Note: the PDK is modified. The flow below ran on ASAP7 with modified .lib files, in which the cells' delays, pin capacitances and power were randomly rescaled. The results are therefore not those of the original ASAP7. The other PDK files (.lef, .gds, wire RC) are unchanged.

--- src/rtl/uart_pkg.sv ---
// Shared UART definitions: receive FSM states, word-length decode, parity helper.
package uart_pkg;

    localparam int unsigned OSR_DEFAULT = 16;

    typedef enum logic [2:0] {
        IDLE,
        START,
        DATA,
        PARITY,
        STOP,
        BREAK_WAIT
    } rx_state_t;

    // Number of data bits selected by the word-length field (5..8).
    function automatic logic [3:0] wls_bits(input logic [1:0] wls);
        return 4'(5) + 4'(wls);
    endfunction

    // Expected parity bit for the active data bits of a character.
    function automatic logic parity_bit(input logic [7:0] data,
                                        input logic [1:0] wls,
                                        input logic       eps,
                                        input logic       sticky_parity);
        logic [7:0] mask;
        logic       x;
        mask = 8'hFF >> (2'd3 - wls);
        x    = ^(data & mask);
        if (sticky_parity)
            return ~eps;
        return eps ? x : ~x;
    endfunction

endpackage

--- src/rtl/uart_rx_sync.sv ---
// Multi-flop synchroniser for the asynchronous rx pin; resets to the idle level.
module uart_rx_sync #(
    parameter int unsigned SYNC_STAGES = 2
) (
    input  logic clk,
    input  logic rst,
    input  logic d,
    output logic q
);

    logic [SYNC_STAGES-1:0] ff;

    // Shift the pin through the chain; idle-high on reset.
    always_ff @(posedge clk) begin
        if (rst)
            ff <= '1;
        else
            ff <= {ff[SYNC_STAGES-2:0], d};
    end

    assign q = ff[SYNC_STAGES-1];

endmodule

--- src/rtl/uart_rx_top.sv ---
// UART receiver: start detect, mid-bit sampling, parity/stop check, one push per frame.
module uart_rx_top
    import uart_pkg::*;
#(
    parameter int unsigned SYNC_STAGES = 2,
    parameter int unsigned OSR         = OSR_DEFAULT
) (
    input  logic       clk,
    input  logic       rst,
    input  logic       baud_pulse,
    input  logic       rx,
    input  logic       pen,
    input  logic       eps,
    input  logic       sticky_parity,
    input  logic [1:0] wls,
    output logic [7:0] dout,
    output logic       push,
    output logic       pe,
    output logic       fe,
    output logic       bi
);

    localparam int unsigned CW = $clog2(OSR);
    localparam logic [CW-1:0] HALF_LAST = CW'(OSR / 2 - 1);
    localparam logic [CW-1:0] FULL_LAST = CW'(OSR - 1);

    rx_state_t     state;
    logic [CW-1:0] cnt;
    logic [2:0]    bitcnt;
    logic [7:0]    shreg;
    logic          par_s;
    logic [1:0]    cfg_wls;
    logic          cfg_pen;
    logic          cfg_eps;
    logic          cfg_sticky;
    logic          rx_s;
    logic          brk_c;

    uart_rx_sync #(.SYNC_STAGES(SYNC_STAGES)) u_sync (
        .clk (clk),
        .rst (rst),
        .d   (rx),
        .q   (rx_s)
    );

    // Break: all data, parity (if any) and the stop sample are zero.
    assign brk_c = (shreg == 8'h00) && (!cfg_pen || !par_s) && !rx_s;

    // Receive FSM with tick counter, bit counter, shifter and registered outputs.
    always_ff @(posedge clk) begin
        if (rst) begin
            state      <= IDLE;
            cnt        <= '0;
            bitcnt     <= '0;
            shreg      <= '0;
            par_s      <= 1'b0;
            cfg_wls    <= '0;
            cfg_pen    <= 1'b0;
            cfg_eps    <= 1'b0;
            cfg_sticky <= 1'b0;
            dout       <= '0;
            push       <= 1'b0;
            pe         <= 1'b0;
            fe         <= 1'b0;
            bi         <= 1'b0;
        end else begin
            push <= 1'b0;
            if (baud_pulse) begin
                case (state)
                    IDLE: begin
                        if (!rx_s) begin
                            cnt        <= '0;
                            bitcnt     <= '0;
                            shreg      <= '0;
                            par_s      <= 1'b0;
                            cfg_wls    <= wls;
                            cfg_pen    <= pen;
                            cfg_eps    <= eps;
                            cfg_sticky <= sticky_parity;
                            state      <= START;
                        end
                    end
                    START: begin
                        if (cnt == HALF_LAST) begin
                            cnt   <= '0;
                            state <= rx_s ? IDLE : DATA;
                        end else begin
                            cnt <= cnt + CW'(1);
                        end
                    end
                    DATA: begin
                        if (cnt == FULL_LAST) begin
                            cnt           <= '0;
                            shreg[bitcnt] <= rx_s;
                            if ({1'b0, bitcnt} == wls_bits(cfg_wls) - 4'd1) begin
                                bitcnt <= '0;
                                state  <= cfg_pen ? PARITY : STOP;
                            end else begin
                                bitcnt <= bitcnt + 3'd1;
                            end
                        end else begin
                            cnt <= cnt + CW'(1);
                        end
                    end
                    PARITY: begin
                        if (cnt == FULL_LAST) begin
                            cnt   <= '0;
                            par_s <= rx_s;
                            state <= STOP;
                        end else begin
                            cnt <= cnt + CW'(1);
                        end
                    end
                    STOP: begin
                        if (cnt == FULL_LAST) begin
                            cnt   <= '0;
                            push  <= 1'b1;
                            dout  <= shreg;
                            fe    <= ~rx_s;
                            pe    <= cfg_pen &
                                     (par_s != parity_bit(shreg, cfg_wls, cfg_eps, cfg_sticky));
                            bi    <= brk_c;
                            state <= brk_c ? BREAK_WAIT : IDLE;
                        end else begin
                            cnt <= cnt + CW'(1);
                        end
                    end
                    BREAK_WAIT: begin
                        if (rx_s)
                            state <= IDLE;
                    end
                    default: state <= IDLE;
                endcase
            end
        end
    end

endmodule

--- config.mk ---
export PLATFORM = asap7
export DESIGN_NAME = uart_rx_top
export DESIGN_NICKNAME = d
export VERILOG_FILES = /design/src/rtl/uart_pkg.sv /design/src/rtl/uart_rx_sync.sv /design/src/rtl/uart_rx_top.sv
export SDC_FILE = /design/constraint.sdc
export NUM_CORES = 1
export LEC_CHECK = 0
export ABC_AREA = 1
export ABC_CLOCK_PERIOD_IN_PS = 210
export BUFFER_PORTS_ARGS = -buffer_cell BUFx2_ASAP7_75t_R
export CAP_MARGIN = 20
export CORE_ASPECT_RATIO = 1.4
export CORE_MARGIN = 0.5
export CORE_UTILIZATION = 30
export CORNER = TC
export CTS_CLUSTER_DIAMETER = 25
export DETAILED_ROUTE_END_ITERATION = 10
export SYNTH_ARGS = -nofsm -noshare
export SYNTH_HDL_FRONTEND = slang
export SYNTH_SLANG_ARGS = --single-unit
export TC_NLDM_LIB_FILES = /design/modified/asap7sc7p5t_AO_RVT_TT_nldm_211120.lib /design/modified/asap7sc7p5t_INVBUF_RVT_TT_nldm_220122.lib /design/modified/asap7sc7p5t_OA_RVT_TT_nldm_211120.lib /design/modified/asap7sc7p5t_SIMPLE_RVT_TT_nldm_211120.lib /design/modified/asap7sc7p5t_SEQ_RVT_TT_nldm_220123.lib
--- constraint.sdc ---
# times in ps, capacitances in fF
create_clock -name clk -period 210 [get_ports clk]
set_input_delay 21 -clock clk [delete_from_list [all_inputs] [get_ports clk]]
set_output_delay 21 -clock clk [all_outputs]
set_load 0.5 [all_outputs]
--- asap7_excerpts/config.mk ---
# From asap7/config.mk (excerpt)
# The design's config.mk overrides what is set with ?=.
export DONT_USE_CELLS          = *x1p*_ASAP7* *xp*_ASAP7*
export DONT_USE_CELLS          += SDF* ICG*
export IO_PLACER_H             ?= M4
export IO_PLACER_V             ?= M5
export PLACE_DENSITY ?= 0.60
export MIN_ROUTING_LAYER       ?= M2
export MIN_CLK_ROUTING_LAYER   ?= M4
export MAX_ROUTING_LAYER       ?= M7
--- asap7_excerpts/tech.lef ---
# From asap7/lef/asap7_tech_1x_201209.lef (excerpt)
LAYER M1
  TYPE ROUTING ;
  DIRECTION VERTICAL ;
  PITCH 0.036 ;
  WIDTH 0.018 ;
END M1
LAYER M2
  TYPE ROUTING ;
  DIRECTION HORIZONTAL ;
  WIDTH 0.018 ;
  PITCH 0.045 0.036 ;
END M2
LAYER M3
  TYPE ROUTING ;
  DIRECTION VERTICAL ;
  PITCH 0.036 ;
  WIDTH 0.018 ;
END M3
LAYER M4
  TYPE ROUTING ;
  DIRECTION HORIZONTAL ;
  PITCH 0.048 ;
  WIDTH 0.024 ;
END M4
LAYER M5
  TYPE ROUTING ;
  DIRECTION VERTICAL ;
  PITCH 0.048 ;
  WIDTH 0.024 ;
END M5
LAYER M6
  TYPE ROUTING ;
  DIRECTION HORIZONTAL ;
  PITCH 0.064 ;
  WIDTH 0.032 ;
END M6
LAYER M7
  TYPE ROUTING ;
  DIRECTION VERTICAL ;
  PITCH 0.064 ;
  WIDTH 0.032 ;
  TYPE ROUTING ;
  DIRECTION VERTICAL ;
END M7
# From asap7/lef/asap7sc7p5t_28_R_1x_220121a.lef (excerpt)
SITE asap7sc7p5t
  CLASS CORE ;
  SIZE 0.054 BY 0.270 ;
END asap7sc7p5t
--- asap7_excerpts/setRC.tcl ---
# From asap7/setRC.tcl (excerpt)
# kohm/um and fF/um, for estimates until the routed wires are extracted.
set_layer_rc -layer M2 -resistance 4.62311E-02 -capacitance 1.84542E-01
set_layer_rc -layer M3 -resistance 3.63251E-02 -capacitance 1.53955E-01
set_layer_rc -layer M4 -resistance 2.03083E-02 -capacitance 1.89434E-01
set_layer_rc -layer M5 -resistance 1.93005E-02 -capacitance 1.71593E-01
set_layer_rc -layer M6 -resistance 1.18619E-02 -capacitance 1.76146E-01
set_layer_rc -layer M7 -resistance 1.25311E-02 -capacitance 1.47030E-01
set_wire_rc -signal -resistance 3.23151E-02 -capacitance 1.73323E-01
set_wire_rc -clock -resistance 5.13971E-02 -capacitance 1.44549E-01
--- asap7_excerpts/modified/cells.lib ---
/* Modified .lib (not the original ASAP7 values) */
/* An excerpt, not the whole library; the values are the modified ones that the flow read. It holds,
   for a selection of cell families, the type with the most instances after synthesis (run 1). It
   also covers part of the worst setup path after synthesis (run 1). Some of that path's arcs have
   their delay table, with only the index points near the path's slews and loads. Where several
   tables fit an arc's edges, the slowest sets its delay; tables that set no delay on this path are
   left out. Further tables are examples, with their first few index points only. All files have the
   units and conditions of the first. Other cells, attributes and tables are omitted. */
/* /design/modified/asap7sc7p5t_AO_RVT_TT_nldm_211120.lib (modified) */
library (asap7sc7p5t_AO_RVT_TT_nldm_211120) {
  delay_model : table_lookup;
  capacitive_load_unit (1,ff);
  leakage_power_unit : "1pW";
  time_unit : "1ps";
  voltage_unit : "1V";
  nom_voltage : 0.7;
  lu_table_template (delay_template_7x7_x1) {
    variable_1 : input_net_transition;
    variable_2 : total_output_net_capacitance;
  }
  power_lut_template (power_template_7x7_x1) {
    variable_1 : input_transition_time;
    variable_2 : total_output_net_capacitance;
  }
  cell (AO21x1_ASAP7_75t_R) {
    area : 0.08748;
    leakage_power () {
      value : 93.4264;
    }
    pin (Y) {
      direction : output;
      function : "(A1 * A2) + (B)";
      internal_power () {
        related_pin : "B";
        when : "(!A1 * !A2)";
        rise_power (power_template_7x7_x1) {
          index_1 ("5, 10");
          index_2 ("0.72, 1.44");
          values ( \
            "0.119265, 0.124049", \
            "0.114356, 0.11887" \
          );
        }
      }
    }
    pin (A1) {
      direction : input;
      capacitance : 0.606067;
    }
    pin (A2) {
      direction : input;
      capacitance : 0.621322;
    }
    pin (B) {
      direction : input;
      capacitance : 0.622103;
    }
  }
  cell (AO21x2_ASAP7_75t_R) {
    area : 0.10206;
    pin (Y) {
      direction : output;
      function : "(A1 * A2) + (B)";
      timing () {
        related_pin : "A1";
        timing_sense : positive_unate;
        timing_type : combinational;
        cell_fall (delay_template_7x7_x1) {
          index_1 ("10, 20");
          index_2 ("2.88, 5.76");
          values ( \
            "19.2509, 23.0463", \
            "21.4204, 25.2181" \
          );
        }
      }
    }
    pin (A1) {
      direction : input;
      capacitance : 0.60641;
    }
    pin (A2) {
      direction : input;
      capacitance : 0.623262;
    }
    pin (B) {
      direction : input;
      capacitance : 0.623966;
    }
  }
}
/* /design/modified/asap7sc7p5t_INVBUF_RVT_TT_nldm_220122.lib (modified) */
library (asap7sc7p5t_INVBUF_RVT_TT_nldm_211120) {
  lu_table_template (delay_template_7x7_x1) {
    variable_1 : input_net_transition;
    variable_2 : total_output_net_capacitance;
  }
  cell (BUFx2_ASAP7_75t_R) {
    area : 0.0729;
    leakage_power () {
      value : 110.505;
    }
    pin (Y) {
      direction : output;
      function : "A";
      timing () {
        related_pin : "A";
        timing_sense : positive_unate;
        timing_type : combinational;
        cell_rise (delay_template_7x7_x1) {
          index_1 ("5, 10, 20");
          index_2 ("1.44, 2.88, 5.76");
          values ( \
            "16.1108, 19.265, 24.949", \
            "17.8019, 20.8899, 26.678", \
            "20.8752, 23.9841, 29.643" \
          );
        }
      }
    }
    pin (A) {
      direction : input;
      capacitance : 0.523593;
    }
  }
  cell (INVx1_ASAP7_75t_R) {
    area : 0.04374;
    leakage_power () {
      value : 35.8112;
    }
    pin (Y) {
      direction : output;
      function : "!A";
    }
    pin (A) {
      direction : input;
      capacitance : 0.502142;
    }
  }
  cell (INVx5_ASAP7_75t_R) {
    area : 0.10206;
    pin (Y) {
      direction : output;
      function : "!A";
      timing () {
        related_pin : "A";
        timing_sense : negative_unate;
        timing_type : combinational;
        cell_rise (delay_template_7x7_x1) {
          index_1 ("20, 40, 80, 160");
          index_2 ("2.88, 5.76");
          values ( \
            "11.4356, 14.9954", \
            "15.249, 20.256", \
            "20.489, 27.4919", \
            "27.6315, 37.1944" \
          );
        }
      }
    }
    pin (A) {
      direction : input;
      capacitance : 2.35507;
    }
  }
}
/* /design/modified/asap7sc7p5t_OA_RVT_TT_nldm_211120.lib (modified) */
library (asap7sc7p5t_OA_RVT_TT_nldm_211120) {
  lu_table_template (delay_template_7x7_x1) {
    variable_1 : input_net_transition;
    variable_2 : total_output_net_capacitance;
  }
  cell (OA21x2_ASAP7_75t_R) {
    area : 0.10206;
    pin (Y) {
      direction : output;
      function : "(A1 * B) + (A2 * B)";
      timing () {
        related_pin : "A1";
        timing_sense : positive_unate;
        timing_type : combinational;
        cell_fall (delay_template_7x7_x1) {
          index_1 ("40, 80");
          index_2 ("1.44, 2.88, 5.76");
          values ( \
            "37.397, 41.4533, 48.1685", \
            "45.3561, 49.6709, 56.6126" \
          );
        }
      }
    }
    pin (A1) {
      direction : input;
      capacitance : 0.571325;
    }
    pin (A2) {
      direction : input;
      capacitance : 0.602438;
    }
    pin (B) {
      direction : input;
      capacitance : 0.589834;
    }
  }
  cell (OAI21x1_ASAP7_75t_R) {
    area : 0.11664;
    leakage_power () {
      value : 130.279;
    }
    pin (Y) {
      direction : output;
      function : "(!A1 * !A2) + (!B)";
      timing () {
        related_pin : "B";
        timing_sense : negative_unate;
        timing_type : combinational;
        when : "(!A1 * A2)";
        cell_fall (delay_template_7x7_x1) {
          index_1 ("5, 10, 20");
          index_2 ("5.76, 11.52, 23.04");
          values ( \
            "26.466, 45.574, 83.3649", \
            "28.3318, 47.2833, 85.2228", \
            "31.9761, 51.1383, 88.8156" \
          );
        }
      }
    }
    pin (A1) {
      direction : input;
      capacitance : 1.14577;
    }
    pin (A2) {
      direction : input;
      capacitance : 0.981072;
    }
    pin (B) {
      direction : input;
      capacitance : 1.28821;
    }
  }
}
/* /design/modified/asap7sc7p5t_SIMPLE_RVT_TT_nldm_211120.lib (modified) */
library (asap7sc7p5t_SIMPLE_RVT_TT_nldm_211120) {
  lu_table_template (delay_template_7x7_x1) {
    variable_1 : input_net_transition;
    variable_2 : total_output_net_capacitance;
  }
  power_lut_template (power_template_7x7_x1) {
    variable_1 : input_transition_time;
    variable_2 : total_output_net_capacitance;
  }
  cell (AND3x1_ASAP7_75t_R) {
    area : 0.08748;
    leakage_power () {
      value : 88.6688;
    }
    pin (Y) {
      direction : output;
      function : "(A * B * C)";
      timing () {
        related_pin : "A";
        timing_sense : positive_unate;
        timing_type : combinational;
        cell_rise (delay_template_7x7_x1) {
          index_1 ("5, 10, 20");
          index_2 ("0.72, 1.44");
          values ( \
            "17.5226, 20.5485", \
            "18.5592, 21.623", \
            "20.8521, 23.8278" \
          );
        }
      }
    }
    pin (A) {
      direction : input;
      capacitance : 0.560267;
    }
    pin (B) {
      direction : input;
      capacitance : 0.525364;
    }
    pin (C) {
      direction : input;
      capacitance : 0.524675;
    }
  }
  cell (NAND2x1_ASAP7_75t_R) {
    area : 0.08748;
    leakage_power () {
      value : 67.5143;
    }
    pin (Y) {
      direction : output;
      function : "(!A) + (!B)";
      timing () {
        related_pin : "A";
        timing_sense : negative_unate;
        timing_type : combinational;
        cell_rise (delay_template_7x7_x1) {
          index_1 ("5, 10");
          index_2 ("0.72, 1.44, 2.88");
          values ( \
            "8.09414, 10.4062, 14.9158", \
            "9.43215, 11.8201, 16.3146" \
          );
        }
      }
    }
    pin (A) {
      direction : input;
      capacitance : 0.901067;
    }
    pin (B) {
      direction : input;
      capacitance : 0.901201;
    }
  }
  cell (NOR2x1_ASAP7_75t_R) {
    area : 0.08748;
    leakage_power () {
      value : 73.8565;
    }
    pin (Y) {
      direction : output;
      function : "(!A * !B)";
      internal_power () {
        related_pin : "B";
        rise_power (power_template_7x7_x1) {
          index_1 ("5, 10");
          index_2 ("0.72, 1.44, 2.88");
          values ( \
            "0.200711, 0.204645, 0.207471", \
            "0.194348, 0.200401, 0.20208" \
          );
        }
      }
    }
    pin (A) {
      direction : input;
      capacitance : 0.931265;
    }
    pin (B) {
      direction : input;
      capacitance : 0.945977;
    }
  }
  cell (NOR2x2_ASAP7_75t_R) {
    area : 0.1458;
    pin (Y) {
      direction : output;
      function : "(!A * !B)";
      timing () {
        related_pin : "A";
        timing_sense : negative_unate;
        timing_type : combinational;
        cell_fall (delay_template_7x7_x1) {
          index_1 ("20, 40");
          index_2 ("1.44, 2.88, 5.76");
          values ( \
            "9.64641, 11.6625, 15.0984", \
            "12.8176, 15.5563, 19.8756" \
          );
        }
      }
      timing () {
        related_pin : "B";
        timing_sense : negative_unate;
        timing_type : combinational;
        cell_rise (delay_template_7x7_x1) {
          index_1 ("5, 10, 20");
          index_2 ("1.44, 2.88");
          values ( \
            "5.92558, 7.988", \
            "7.02258, 9.14011", \
            "8.82402, 11.3671" \
          );
        }
      }
    }
    pin (A) {
      direction : input;
      capacitance : 1.79563;
    }
    pin (B) {
      direction : input;
      capacitance : 1.90727;
    }
  }
  cell (OR3x1_ASAP7_75t_R) {
    area : 0.08748;
    leakage_power () {
      value : 109.653;
    }
    pin (Y) {
      direction : output;
      function : "(A) + (B) + (C)";
      timing () {
        related_pin : "A";
        timing_sense : positive_unate;
        timing_type : combinational;
        cell_rise (delay_template_7x7_x1) {
          index_1 ("5, 10, 20");
          index_2 ("0.72, 1.44, 2.88");
          values ( \
            "13.7038, 16.8559, 22.8461", \
            "15.4298, 18.5759, 24.5756", \
            "18.3911, 21.5448, 27.5511" \
          );
        }
      }
    }
    pin (A) {
      direction : input;
      capacitance : 0.621084;
    }
    pin (B) {
      direction : input;
      capacitance : 0.580715;
    }
    pin (C) {
      direction : input;
      capacitance : 0.581015;
    }
  }
  cell (XNOR2x2_ASAP7_75t_R) {
    area : 0.16038;
    leakage_power () {
      value : 262.556;
    }
    pin (Y) {
      direction : output;
      function : "(A * B) + (!A * !B)";
      timing () {
        related_pin : "A";
        timing_sense : positive_unate;
        timing_type : combinational;
        when : "B";
        cell_rise (delay_template_7x7_x1) {
          index_1 ("5, 10, 20");
          index_2 ("1.44, 2.88");
          values ( \
            "23.2379, 27.1596", \
            "24.4631, 28.3843", \
            "26.8487, 30.757" \
          );
        }
      }
    }
    pin (A) {
      direction : input;
      capacitance : 1.02129;
    }
    pin (B) {
      direction : input;
      capacitance : 0.987365;
    }
  }
}
/* /design/modified/asap7sc7p5t_SEQ_RVT_TT_nldm_220123.lib (modified) */
library (asap7sc7p5t_SEQ_RVT_TT_nldm_220123) {
  lu_table_template (delay_template_7x7) {
    variable_1 : input_net_transition;
    variable_2 : total_output_net_capacitance;
  }
  power_lut_template (passive_power_template_7x1) {
    variable_1 : input_transition_time;
  }
  cell (DFFHQNx1_ASAP7_75t_R) {
    area : 0.2916;
    leakage_power () {
      value : 277.982;
    }
    pin (QN) {
      direction : output;
      function : "IQN";
      timing () {
        related_pin : "CLK";
        timing_sense : non_unate;
        timing_type : rising_edge;
        cell_fall (delay_template_7x7) {
          index_1 ("5, 10");
          index_2 ("5.76, 11.52, 23.04");
          values ( \
            "61.3792, 79.1224, 111.933", \
            "62.8744, 80.6132, 113.439" \
          );
        }
      }
    }
    pin (CLK) {
      direction : input;
      capacitance : 0.403526;
      internal_power () {
        when : "(!D * !QN)";
        fall_power (passive_power_template_7x1) {
          index_1 ("5, 10, 20");
          values ( \
            "0.550884, 0.547589, 0.541926" \
          );
        }
      }
    }
    pin (D) {
      direction : input;
      capacitance : 0.474999;
    }
    ff (IQN,IQNN) {
      clocked_on : "CLK";
      next_state : "!D";
    }
  }
}
Results with the modified .lib:
* Word-level counts from Yosys, hierarchy flattened
Index checks and enable logic that the tools add are counted.
Cells by class: bitwise logic cells 7, shift operators 1, muxes and demuxes 41, eq/ne operators 16, magnitude comparators 2, reductions and logical operators 21, $add $sub $neg 5
Operators with widths (number):
- $mux W3 | 12
- $pmux W3 S6 | 1
- $mux W1 | 16
- $mux W8 | 2
- $pmux W8 S2 | 1
- $mux W4 | 3
- $ne A2 B2 Y1 const B | 6
- $pmux W4 S3 | 1
- $reduce_and A3 Y1 | 3
- $and A8 B8 Y8 | 1
- $bwmux W8 | 1
- $logic_not A8 Y1 | 1
- $reduce_and A4 Y1 | 2
- $reduce_and A8 Y1 | 1
- $reduce_xor A8 Y1 | 1
- $shr A8 B2 Y8 const A | 1
- $eq A3 B2 Y1 const B | 2
- $eq A3 B3 Y1 const B | 2
- $pmux W3 S2 | 1
- $reduce_or A3 Y1 | 2
- $not A1 Y1 | 5
- $add A3 B2 Y4 const A | 1
- $add A4 B1 Y4 const B | 1
- $eq A3 B4 Y1 | 1
- other kinds (20) | 25
Word-level totals: register bits after elaboration 38

* Logic depth before layout (Yosys ltp)
Gate-level depths: netlist (run 1).
depth after elaboration 13, gate-level depth with buffers 12, mapped depth without buffers 11

* By module
From an unflattened synthesis (run 1), not the netlist that was laid out.
Second synthesis, totals: cell total of the unflattened synthesis 287, area total of the unflattened synthesis 34.394 um^2
By module, submodules not included:
- uart_rx_top | seq. area each 10.498 um^2, cells an instance 280, times used 1, area each 33.403 um^2
- uart_rx_sync | seq. area each 0.583 um^2, cells an instance 7, times used 1, area each 0.991 um^2

* Worst setup path after synthesis (run 1)
Ideal clock, no wire load.
kind reg-to-reg, start register state[2], end register bitcnt[2], library setup time 12.5 ps, stages on the path, launching flop included 8, setup slack -1.9 ps, data arrival time 199.5 ps, path through DFFHQNx1 > INVx5 > NOR2x2 > AO21x2 > NOR2x2 > OAI21x1 > OA21x2 > NOR2x2
On the way: cells in the longest elaborated chain, start to end 3, elaborated cells on any way between the ends 7
Ends and longest elaborated chain:
- from (decl) | line uart_rx_top.sv:27 | rx_state_t state;
- from (signal assigned) | line uart_rx_top.sv:86 | state <= rx_s ? IDLE : DATA;
- from (signal assigned) | line uart_rx_top.sv:97 | state <= cfg_pen ? PARITY : STOP;
- from (signal assigned) | line uart_rx_top.sv:123 | state <= brk_c ? BREAK_WAIT : IDLE;
- $eq A3 B2 Y1 or $logic_not A3 Y1 (tied branches) | line uart_rx_top.sv:69 | case (state)
- $ne A2 B2 Y1 (no source line) or $reduce_bool A2 Y1 (tied branches)
- $reduce_and A4 Y1 (no source line)
- to (signal assigned) | line uart_rx_top.sv:99 | bitcnt <= bitcnt + 3'd1;
- to (decl) | line uart_rx_top.sv:29 | logic [2:0] bitcnt;
Parallel ways exist; a longest one is shown, timed or not. A chain may end at the register's enable or synchronous reset.

* Worst setup path in the final report (run 1)
start register state[0], end register bitcnt[0]
Same word-level chain as after synthesis.

* The excerpt's cells in the synthesized netlist (run 1)
Instances and area:
- INVx1 | number 39, total area 1.706 um^2
- DFFHQNx1 | number 38, total area 11.081 um^2
- AO21x1 | number 35, total area 3.062 um^2
- NOR2x1 | number 29, total area 2.537 um^2
- NAND2x1 | number 25, total area 2.187 um^2
- AND3x1 | number 13, total area 1.137 um^2
- BUFx2 | number 11, total area 0.802 um^2
- OR3x1 | number 7, total area 0.612 um^2
- XNOR2x2 | number 4, total area 0.642 um^2
- OAI21x1 | number 4, total area 0.467 um^2
- NOR2x2 | number 3, total area 0.437 um^2
- OA21x2 | number 2, total area 0.204 um^2
- AO21x2 | number 1, total area 0.102 um^2
- INVx5 | number 1, total area 0.102 um^2
- types not in the excerpt (16) | number 68, total area 8.034 um^2
- total | number 280, total area 33.111 um^2

* Slew, load and delay along the worst setup path after synthesis (run 1)
Ideal clock, no wire load.
Start of the path: kind reg-to-reg, launch clock arrival 0.0 ps
Arcs:
- DFFHQNx1 | pins CLK -> QN, transitions rise -> fall, input transition 0.0 ps, fanout 6, output load 6.79 fF, arc delay 63.1 ps
- INVx5 | pins A -> Y, transitions fall -> rise, input transition 51.2 ps, fanout 3, output load 3.45 fF, arc delay 17.8 ps
- NOR2x2 | pins A -> Y, transitions rise -> fall, input transition 20.3 ps, fanout 5, output load 3.26 fF, arc delay 12.2 ps
- AO21x2 | pins A1 -> Y, transitions fall -> fall, input transition 13.2 ps, fanout 3, output load 3.76 fF, arc delay 21.1 ps
- NOR2x2 | pins B -> Y, transitions fall -> rise, input transition 12.5 ps, fanout 2, output load 1.85 fF, arc delay 8.1 ps
- OAI21x1 | pins B -> Y, transitions rise -> fall, input transition 10.9 ps, fanout 6, output load 6.17 fF, arc delay 30.0 ps
- OA21x2 | pins A1 -> Y, transitions fall -> fall, input transition 50.0 ps, fanout 1, output load 1.90 fF, arc delay 40.7 ps
- NOR2x2 | pins B -> Y, transitions fall -> rise, input transition 16.0 ps, fanout 1, output load 0.48 fF, arc delay 6.5 ps
End of the path: data arrival time 199.5 ps, required time 197.5 ps, setup slack -1.9 ps

Results with the modified .lib:
==> results of run 1 <==
-- cell families after synthesis --
logic type      Yosys count  synth area share
simple gates             97             0.283
buf+inv                  59            0.0964
flops                    38             0.335
xor+xnor                  7            0.0339
compound gates           79             0.252
-- where the power goes --
part	total (W)	internal, W	switching, W	leakage, nW
combinational	0.000316	0.000132	0.000184	23.5
sequential	0.000243	0.000231	0.0000127	10.2
clock	0.000120	0.0000519	0.0000680	0.784
-- synthesized netlist by cell type, types with 2 or more instances --
| cell | n | share of area |
|---|---|---|
| AOI21x1 | 31 | 0.11 |
| DFFHQNx1 | 38 | 0.33 |
| XNOR2x2 | 4 | 0.019 |
| AND2x2 | 6 | 0.016 |
| XOR2x2 | 3 | 0.015 |
| OAI21x1 | 4 | 0.014 |
| AOI211x1 | 3 | 0.016 |
| NAND3x1 | 3 | 0.015 |
| NOR3x1 | 2 | 0.0097 |
| NAND2x2 | 2 | 0.0088 |
| OA21x2 | 2 | 0.0062 |
| INVx1 | 39 | 0.052 |
| BUFx2 | 11 | 0.024 |
| NOR2x1 | 29 | 0.077 |
| AO21x1 | 35 | 0.092 |
| NAND2x1 | 25 | 0.066 |
| INVx2 | 4 | 0.0070 |
| OR3x1 | 7 | 0.018 |
| AND4x1 | 4 | 0.012 |
| AND3x1 | 13 | 0.034 |
| BUFx3 | 3 | 0.0079 |
| NOR2x2 | 3 | 0.013 |
| OA211x2 | 2 | 0.0070 |
-- placed cells by master, fill, tap and decap left out, types with 2 or more instances in the layout --
master,count
NAND2x1,25
INVx3,2
BUFx2,26
AND3x1,12
AOI211x1,3
NOR2x1,29
NAND3x1,3
NOR3x1,2
INVx1,39
NOR2x2,3
BUFx3,28
NAND2x2,2
AND4x1,4
BUFx4,5
AOI21x1,31
AND2x2,6
XNOR2x2,4
OA21x2,2
AO21x1,35
OR3x1,7
OA211x2,2
XOR2x2,3
DFFHQNx1,37
AND3x2,2
INVx2,4
OAI21x1,4
-- through the flow --
| step | cells | hold WS, ps | total power [W] | utilization | cell area [um2] |
|---|---|---|---|---|---|
| finish | 419 | 10.4 | 0.000680 | 0.374 | 40.0 |
| global route | 419 | 8.96 | 0.000709 | 0.374 | 40.0 |
| CTS | 417 | 8.99 | 0.000680 | 0.372 | 39.8 |
| detailed placement | 403 | 37.7 | 0.000562 | 0.361 | 38.6 |
| global placement | 403 | 37.4 | 0.000562 | 0.361 | 38.6 |
| floorplan | 280 | 22.0 | 0.000496 | - | 33.1 |
-- routing by layer --
metal,share of wire,wire (um),GRT usage
M2,0.38,214,0.116
M6,0,0,0
M5,0.032,18,0.0232
M4,0.040,23,0.0141
M3,0.55,315,0.128
M7,0,0,0
-- worst max-delay path by stage --
stage / from / to / slack, ps / cells past startpoint
finish: state[0] / bitcnt[0] / 7 / 9
global route: state[1] / bitcnt[0] / 1 / 9
CTS: state[1] / state[2] / 3 / 8
detailed placement: state[1] / state[1] / 3 / 8
global placement: state[2] / cfg_sticky / 6 / 5
floorplan: state[2] / bitcnt[2] / 1 / 7
-- repair_timing --
action / 4_1_cts / 5_1_grt
hold buffers: 6 / 0
setup endpoints to repair: 0 / 5
endpoints found under the hold margin: 5 / 0
resized for setup: 0 / 1
setup buffers: 0 / 2
-- cell type report --
class	instances	share of cell area
Timing Repair Buffer	55	0.112
Clock buffer	6	0.0171
Sequential cell	38	0.277
Multi-Input combinational cell	183	0.471
Inverter	45	0.0532
Tap cell	90	0.0656
Clock inverter	2	0.00364
-- critical path, cell delays in order (launching register included) --
cell      delay [ps]
DFFHQNx1          48
BUFx3             22
NAND2x2           11
NOR2x2             7
AO21x2            21
NOR2x2             9
OAI21x1           25
BUFx3             29
AO21x1            15
AND3x1            11
-- state kept, by name, summed over array words and instances (netlist names) --
name,flops
cnt,4
cfg_wls,2
shreg,8
dout,8
fe,1
par_s,1
u_sync.ff,2
bi,1
pe,1
cfg_sticky,1
state,3
cfg_pen,1
bitcnt,3
push,1
cfg_eps,1
==> flow_summary_export.csv, run 1 <==
group,metric,value,unit
clock_tree,cts_tree,"built",
clock_tree,clock-sinks,38,
floorplan,dieArea,133,um2
worst_setup_path,r2r_start,"state[0]",
timing,fmax,4920,MHz
worst_setup_path,reg2reg_depth,9,
timing,rsz0062_at_grt,"false",
hold_path,hold_end,"cfg_eps",
clock_tree,htreeDepth,2,
drt,ant_nets,0,
timing,fin_crit,203,ps
timing,worstMarginPinSlew,117,ps
synth,syn_inst,280,
worst_setup_path,r2r_end,"bitcnt[0]",
synth,ys_seq_area_frac,0.335,
grt,grt_overflow_total,0,
worst_setup_path,worstPathArrival,251,ps
synth,synth-main-ff-cell,"DFFHQNx1",
grt,grt_max_degree,26,
timing,maxSlewHeadroom,0.635,
worst_setup_path,crit_path_end_kind,"flop",
placement,dpl.hpwl,455,um
run,maxCapViolCount,0,
hold_path,hp-class,"input port to flop",
synth,synth_area_per_cell,0.118,um2
cells_and_area,fillers,530,
clock_tree,cts-root-buf,"BUFx4",
drt,vias,2268,
synth,syn_nets,289,
floorplan,coreArea,107,um2
power,p_leak,34.4,nW
grt,grt_pass1_vias,2268,
grt,track_usage,0.0584,
synth,synth_cell_types,30,
timing,tns,0,ps
worst_setup_path,cp-start-kind,"flop",
timing,hold_viol,0,
worst_setup_path,cp_max_fo,4,
synth,yosys_warnings,1,
floorplan,start_util,0.310,
clock_tree,clk_pin_slew,21,ps
timing,period_share,0.968,
cells_and_area,regArea,11.1,um2
synth,synth-seq-cells,38,
placement,routabilityCongestion,0.525,
placement,io_buffers,20,
power,vdd_drop_max,3.72,mV
run_status,status,"completed",
floorplan,rows,45,
drt,drtPass1Iterations,3,
timing,setup_ws,6.74,ps
floorplan,die_w,9.88,um
drt,drc,0,
placement,pre_cts_ws,2.52,ps
timing,final_max_slew_viol_count,0,
hold_path,min-delay-start,"eps",
cells_and_area,final_nets,337,
floorplan,die_h,13.4,um
drt,viasPerCell,5.41,
timing,fin_worst_skew,3.15,ps
drt,drtIter0Drc,31,
cells_and_area,antenna_cells,0,
cells_and_area,multi_input_area,18.9,um2
worst_setup_path,worstSetupPathType,"flop to flop",
clock_tree,clockBufferDepth,2,
cells_and_area,drive_above_1_share,0.292,
timing,setup_viol,0,
clock_tree,cts-buffers-inserted,5,
floorplan,ios,21,
clock_tree,clk_latency,52,ps
synth,synth_async_sr_flop_share,0,
worst_setup_path,rrSetupSlack,7,ps
grt,grt_pass1_wl,983,um
power,cellPowerDensity,17000,nW/um2
drt,wirelength,570,um
cells_and_area,area_growth,20.9,%
worst_setup_path,required,258,ps
synth,synth_area,33.1,um2
hold_path,whs_path_depth,4,
drt,post_drt_wl_per_cell,1.36,um
Power figures use the tool's default switching activity.
==> inputs of run 2 (changes only) <==
- CORE_ASPECT_RATIO: 1.4 -> 0.9
Results with the modified .lib:
==> flow_summary_export.csv, run 2 (synthesized netlist as in run 1, its figures left out) <==
group,metric,value,unit
run_status,status,"completed",
timing,rsz0062_at_grt,"false",
cells_and_area,final_util,0.367,
worst_setup_path,crit_end,"bitcnt[2]",
hold_path,hp-class,"input port to flop",
cells_and_area,final_common_cell,"INVx1",
hold_path,whs_path_depth,4,
worst_setup_path,cp_max_fo,5,
worst_setup_path,required,252,ps
drt,drtIter0Drc,33,
placement,io_buffers,20,
cells_and_area,antenna_cells,0,
placement,routabilityCongestion,0.527,
power,cellPowerDensity,17300,nW/um2
drt,viasPerCell,5.74,
drt,ant_nets,0,
worst_setup_path,r2r_start,"state[2]",
floorplan,rows,36,
timing,whs,11.7,ps
worst_setup_path,cp-start-kind,"flop",
worst_setup_path,rrSetupSlack,6,ps
floorplan,start_util,0.309,
drt,wirelength,570,um
clock_tree,cts-buffers-inserted,5,
clock_tree,htreeDepth,2,
worst_setup_path,worstSetupPathType,"flop to flop",
cells_and_area,layout_common_cells,"INVx1 (39), DFFHQNx1 (37), AO21x1 (35)",
clock_tree,clockBufferDepth,2,
timing,maxSlewHeadroom,0.629,
grt,grt_overflow_total,0,
timing,period_share,0.971,
floorplan,die_w,12.1,um
floorplan,die_h,11.0,um
worst_setup_path,crit_start,"state[2]",
cells_and_area,drive_above_1_share,0.289,
clock_tree,clk_pin_slew,21,ps
cells_and_area,fillers,535,
power,p_leak,34.1,nW
drt,drc,0,
worst_setup_path,worstPathArrival,246,ps
floorplan,ios,21,
timing,worstMarginPinSlew,119,ps
clock_tree,clk_latency,52,ps
timing,fin_worst_skew,3.16,ps
cells_and_area,reg_top3,"dout (8), shreg (8), cnt (4)",
drt,post_drt_wl_per_cell,1.44,um
cells_and_area,area_growth,18.6,%
floorplan,dieArea,132,um2
clock_tree,clock-sinks,38,
placement,dpl.hpwl,441,um
worst_setup_path,r2r_end,"bitcnt[2]",
timing,final_max_slew_viol_count,0,
grt,grt_pass1_wl,951,um
worst_setup_path,crit_path_end_kind,"flop",
grt,track_usage,0.0542,
worst_setup_path,reg2reg_depth,7,
timing,setup_viol,0,
run,maxCapViolCount,0,
cells_and_area,final_nets,333,
clock_tree,cts-root-buf,"BUFx4",
timing,tns,0,ps
drt,vias,2280,
power,vdd_drop_max,4.88,mV
clock_tree,cts_tree,"built",
grt,grt_pass1_vias,2200,
grt,grt_max_degree,26,
drt,drtPass1Iterations,3,
timing,fin_crit,204,ps
timing,fmax,4900,MHz
timing,hold_viol,0,
floorplan,coreArea,107,um2
[run 2: layout make-up]
cell class,count,area (um2),share of cell area
clock buffers,6,0.685,0.0174
repair buffers,51,4.20,0.107
multi-input cells,183,18.9,0.482
flip-flops and latches,38,11.1,0.282
clock inverters,2,0.146,0.00371
well taps,72,2.10,0.0535
inverters,45,2.13,0.0542
[run 2: worst max-delay path, cell delays in order, from the launching register on]
cell	delay (ps)
DFFHQNx2	63
INVx5	15
NOR2x2	8
AO21x2	21
NOR2x2	9
OAI21x1	28
OA21x2	41
NOR2x2	7
[run 2: power by group]
group	switching, W	internal [W]	leakage [nW]
Clock	0.0000677	0.0000519	0.784
Combinational	0.000186	0.000129	23.1
Sequential	0.0000137	0.000230	10.2
[run 2: how the worst min path moves through the flow]
stage | to | from
after global placement | u_sync.ff[1] | u_sync.ff[0]
after floorplan | u_sync.ff[0] | rx
after CTS | bi | baud_pulse
after detailed placement | u_sync.ff[1] | u_sync.ff[0]
final | cfg_wls[0] | wls[0]
after global routing | bi | baud_pulse
[run 2: layer usage]
layer / track usage / vias to the layer above / wire, um
M1: - / 991 / -
M2: 0.128 / 1205 / 258
M3: 0.109 / 68 / 273
M4: 0.0159 / 16 / 30
M5: 0.0109 / 0 / 8
M6: 0 / 0 / 0
M7: 0 / - / 0
[run 2: metrics by stage]
stage,area (um2),power [W],setup slack (ps),instances
2_1_floorplan,33.1,0.000496,1.08,280
3_3_place_gp,37.8,0.000557,4.46,382
3_5_place_dp,37.8,0.000558,3.53,382
4_1_cts,39.1,0.000673,2.45,396
5_1_grt,39.3,0.000704,0.316,397
6_report,39.3,0.000679,6.11,397
[run 2: repair_timing]
| item | in CTS | in global routing |
|---|---|---|
| setup buffers | 0 | 1 |
| hold buffers | 6 | 0 |
| setup endpoints to repair | 0 | 14 |
| gates resized for setup | 0 | 3 |
| hold endpoints to repair | 5 | 0 |
==> inputs of run 3 (changes only) <==
- BUFFER_PORTS_ARGS: -buffer_cell BUFx2_ASAP7_75t_R -> -buffer_cell BUFx3_ASAP7_75t_R
- CORE_UTILIZATION: 30 -> 39
Results with the modified .lib:
==> flow_summary_export.csv, run 3 (synthesized netlist as in run 1, its figures left out) <==
group,metric,value,unit
timing,whs,8.40,ps
cells_and_area,layout_common_cells,"BUFx3 (45), INVx1 (39), DFFHQNx1 (37)",
grt,track_usage,0.0710,
worst_setup_path,crit_top_cell,"BUFx3",
timing,worstMarginPinSlew,116,ps
run,maxCapViolCount,0,
worst_setup_path,required,248,ps
timing,tns,0,ps
timing,hold_viol,0,
power,cellPowerDensity,16900,nW/um2
timing,setup_viol,0,
clock_tree,cts-buffers-inserted,5,
worst_setup_path,cp_max_fo,7,
placement,dpl.hpwl,443,um
grt,grt_pass1_wl,955,um
placement,routabilityCongestion,0.510,
power,p_leak,35.4,nW
worst_setup_path,max_stage_delay,64,ps
clock_tree,cts_tree,"built",
drt,viasPerCell,5.83,
worst_setup_path,cp-start-kind,"flop",
hold_path,hp-class,"input port to flop",
drt,post_drt_wl_per_cell,1.42,um
cells_and_area,reg_top3,"dout (8), shreg (8), cnt (4)",
worst_setup_path,crit_path_end_kind,"flop",
worst_setup_path,worstPathArrival,242,ps
placement,io_buffers,20,
clock_tree,clk_pin_slew,32,ps
timing,fmax,4910,MHz
drt,drtIter0Drc,47,
timing,period_share,0.970,
timing,rsz0062_at_grt,"true",
floorplan,start_util,0.396,
cells_and_area,drive_above_1_share,0.296,
worst_setup_path,worst-path-buf-inv,4,
run_status,status,"completed",
floorplan,rows,32,
floorplan,ios,21,
floorplan,die_w,10.7,um
grt,grt_max_degree,26,
timing,maxSlewHeadroom,0.637,
clock_tree,clock-sinks,38,
grt,grt_overflow_total,0,
cells_and_area,fillers,497,
drt,ant_nets,0,
clock_tree,clockBufferDepth,2,
timing,final_max_slew_viol_count,0,
drt,vias,2287,
floorplan,die_h,9.74,um
worst_setup_path,path_cells,"BUFx3 -> BUFx3 -> NOR2x1 -> AND3x2 -> INVx3 -> BUFx6f -> AOI21x1",
worst_setup_path,path_depth,7,
cells_and_area,area_growth,19.4,%
floorplan,dieArea,104,um2
drt,drc,0,
hold_path,whs_path_depth,4,
worst_setup_path,crit_family,"buffers and inverters",
cells_and_area,final_common_cell,"BUFx3",
worst_setup_path,critPathSlowestCell,"DFFHQNx2",
timing,fin_worst_skew,4.45,ps
cells_and_area,antenna_cells,0,
clock_tree,htreeDepth,2,
drt,drtPass1Iterations,2,
worst_setup_path,reg2reg_depth,7,
clock_tree,cts-root-buf,"BUFx2",
floorplan,coreArea,83.5,um2
clock_tree,clk_latency,49,ps
worst_setup_path,worstSetupPathType,"flop to flop",
drt,wirelength,557,um
power,vdd_drop_max,4.65,mV
grt,grt_pass1_vias,2194,
timing,fin_crit,204,ps
cells_and_area,final_nets,336,
-- run 3: changes by cell type in the layout (fill, tap and decap cells not counted), sizes merged --
| cell | before | now |
|---|---|---|
| BUF | 57 | 60 |
-- run 3: worst paths after layout --
check,slack (ps),endpoint,from
worst min register to register,36,u_sync.ff[1],u_sync.ff[0]
worst max-delay path,6,dout[3],state[2]
worst max register to register,6,dout[3],state[2]
worst min-delay path,8,bi,baud_pulse
-- run 3: routing by layer --
metal / GRT usage / vias to the layer above / wire length [um]
M1: - / 997 / -
M5: 0.0163 / 0 / 12
M3: 0.138 / 71 / 262
M2: 0.175 / 1201 / 249
M7: 0 / - / 0
M6: 0 / 0 / 0
M4: 0.0167 / 18 / 33
-- run 3: cell type report --
class                           count  area, um2  share of cell area
Clock buffer                        6      0.539              0.0136
Clock inverter                      2      0.146             0.00369
Inverter                           45       2.14              0.0542
Multi-Input combinational cell    183       18.9               0.479
Sequential cell                    38       11.1               0.281
Tap cell                           64       1.87              0.0472
Timing Repair Buffer               54       4.81               0.122
-- run 3: power by group --
part           switching [W]  internal (W)
Sequential         0.0000131      0.000230
Clock              0.0000672     0.0000366
Combinational       0.000187      0.000135
-- run 3: worst register-to-register path, stage by stage, from the launching register on --
cell	delay, ps
DFFHQNx2	64
BUFx3	24
BUFx3	18
NOR2x1	11
AND3x2	30
INVx3	14
BUFx6f	22
AOI21x1	10
-- run 3: through the flow --
step	util	instance area (um2)	setup WS (ps)	total power [W]	cells
after detailed placement	0.453	37.8	2.96	0.000556	373
after global placement	0.453	37.8	3.23	0.000554	373
final	0.473	39.5	6.20	0.000669	392
after global routing	0.473	39.5	0.00400	0.000697	392
after floorplan	-	33.1	1.08	0.000496	280
after CTS	0.468	39.1	4.81	0.000661	389
-- run 3: timing repair --
action | 4_1_cts | 5_1_grt
endpoints found under the setup margin | 1 | 15
gates cloned | 0 | 0
pin swaps | 0 | 0
hold buffers | 6 | 0
resized for setup | 0 | 6
setup buffers | 2 | 3
hold endpoints to repair | 5 | 0
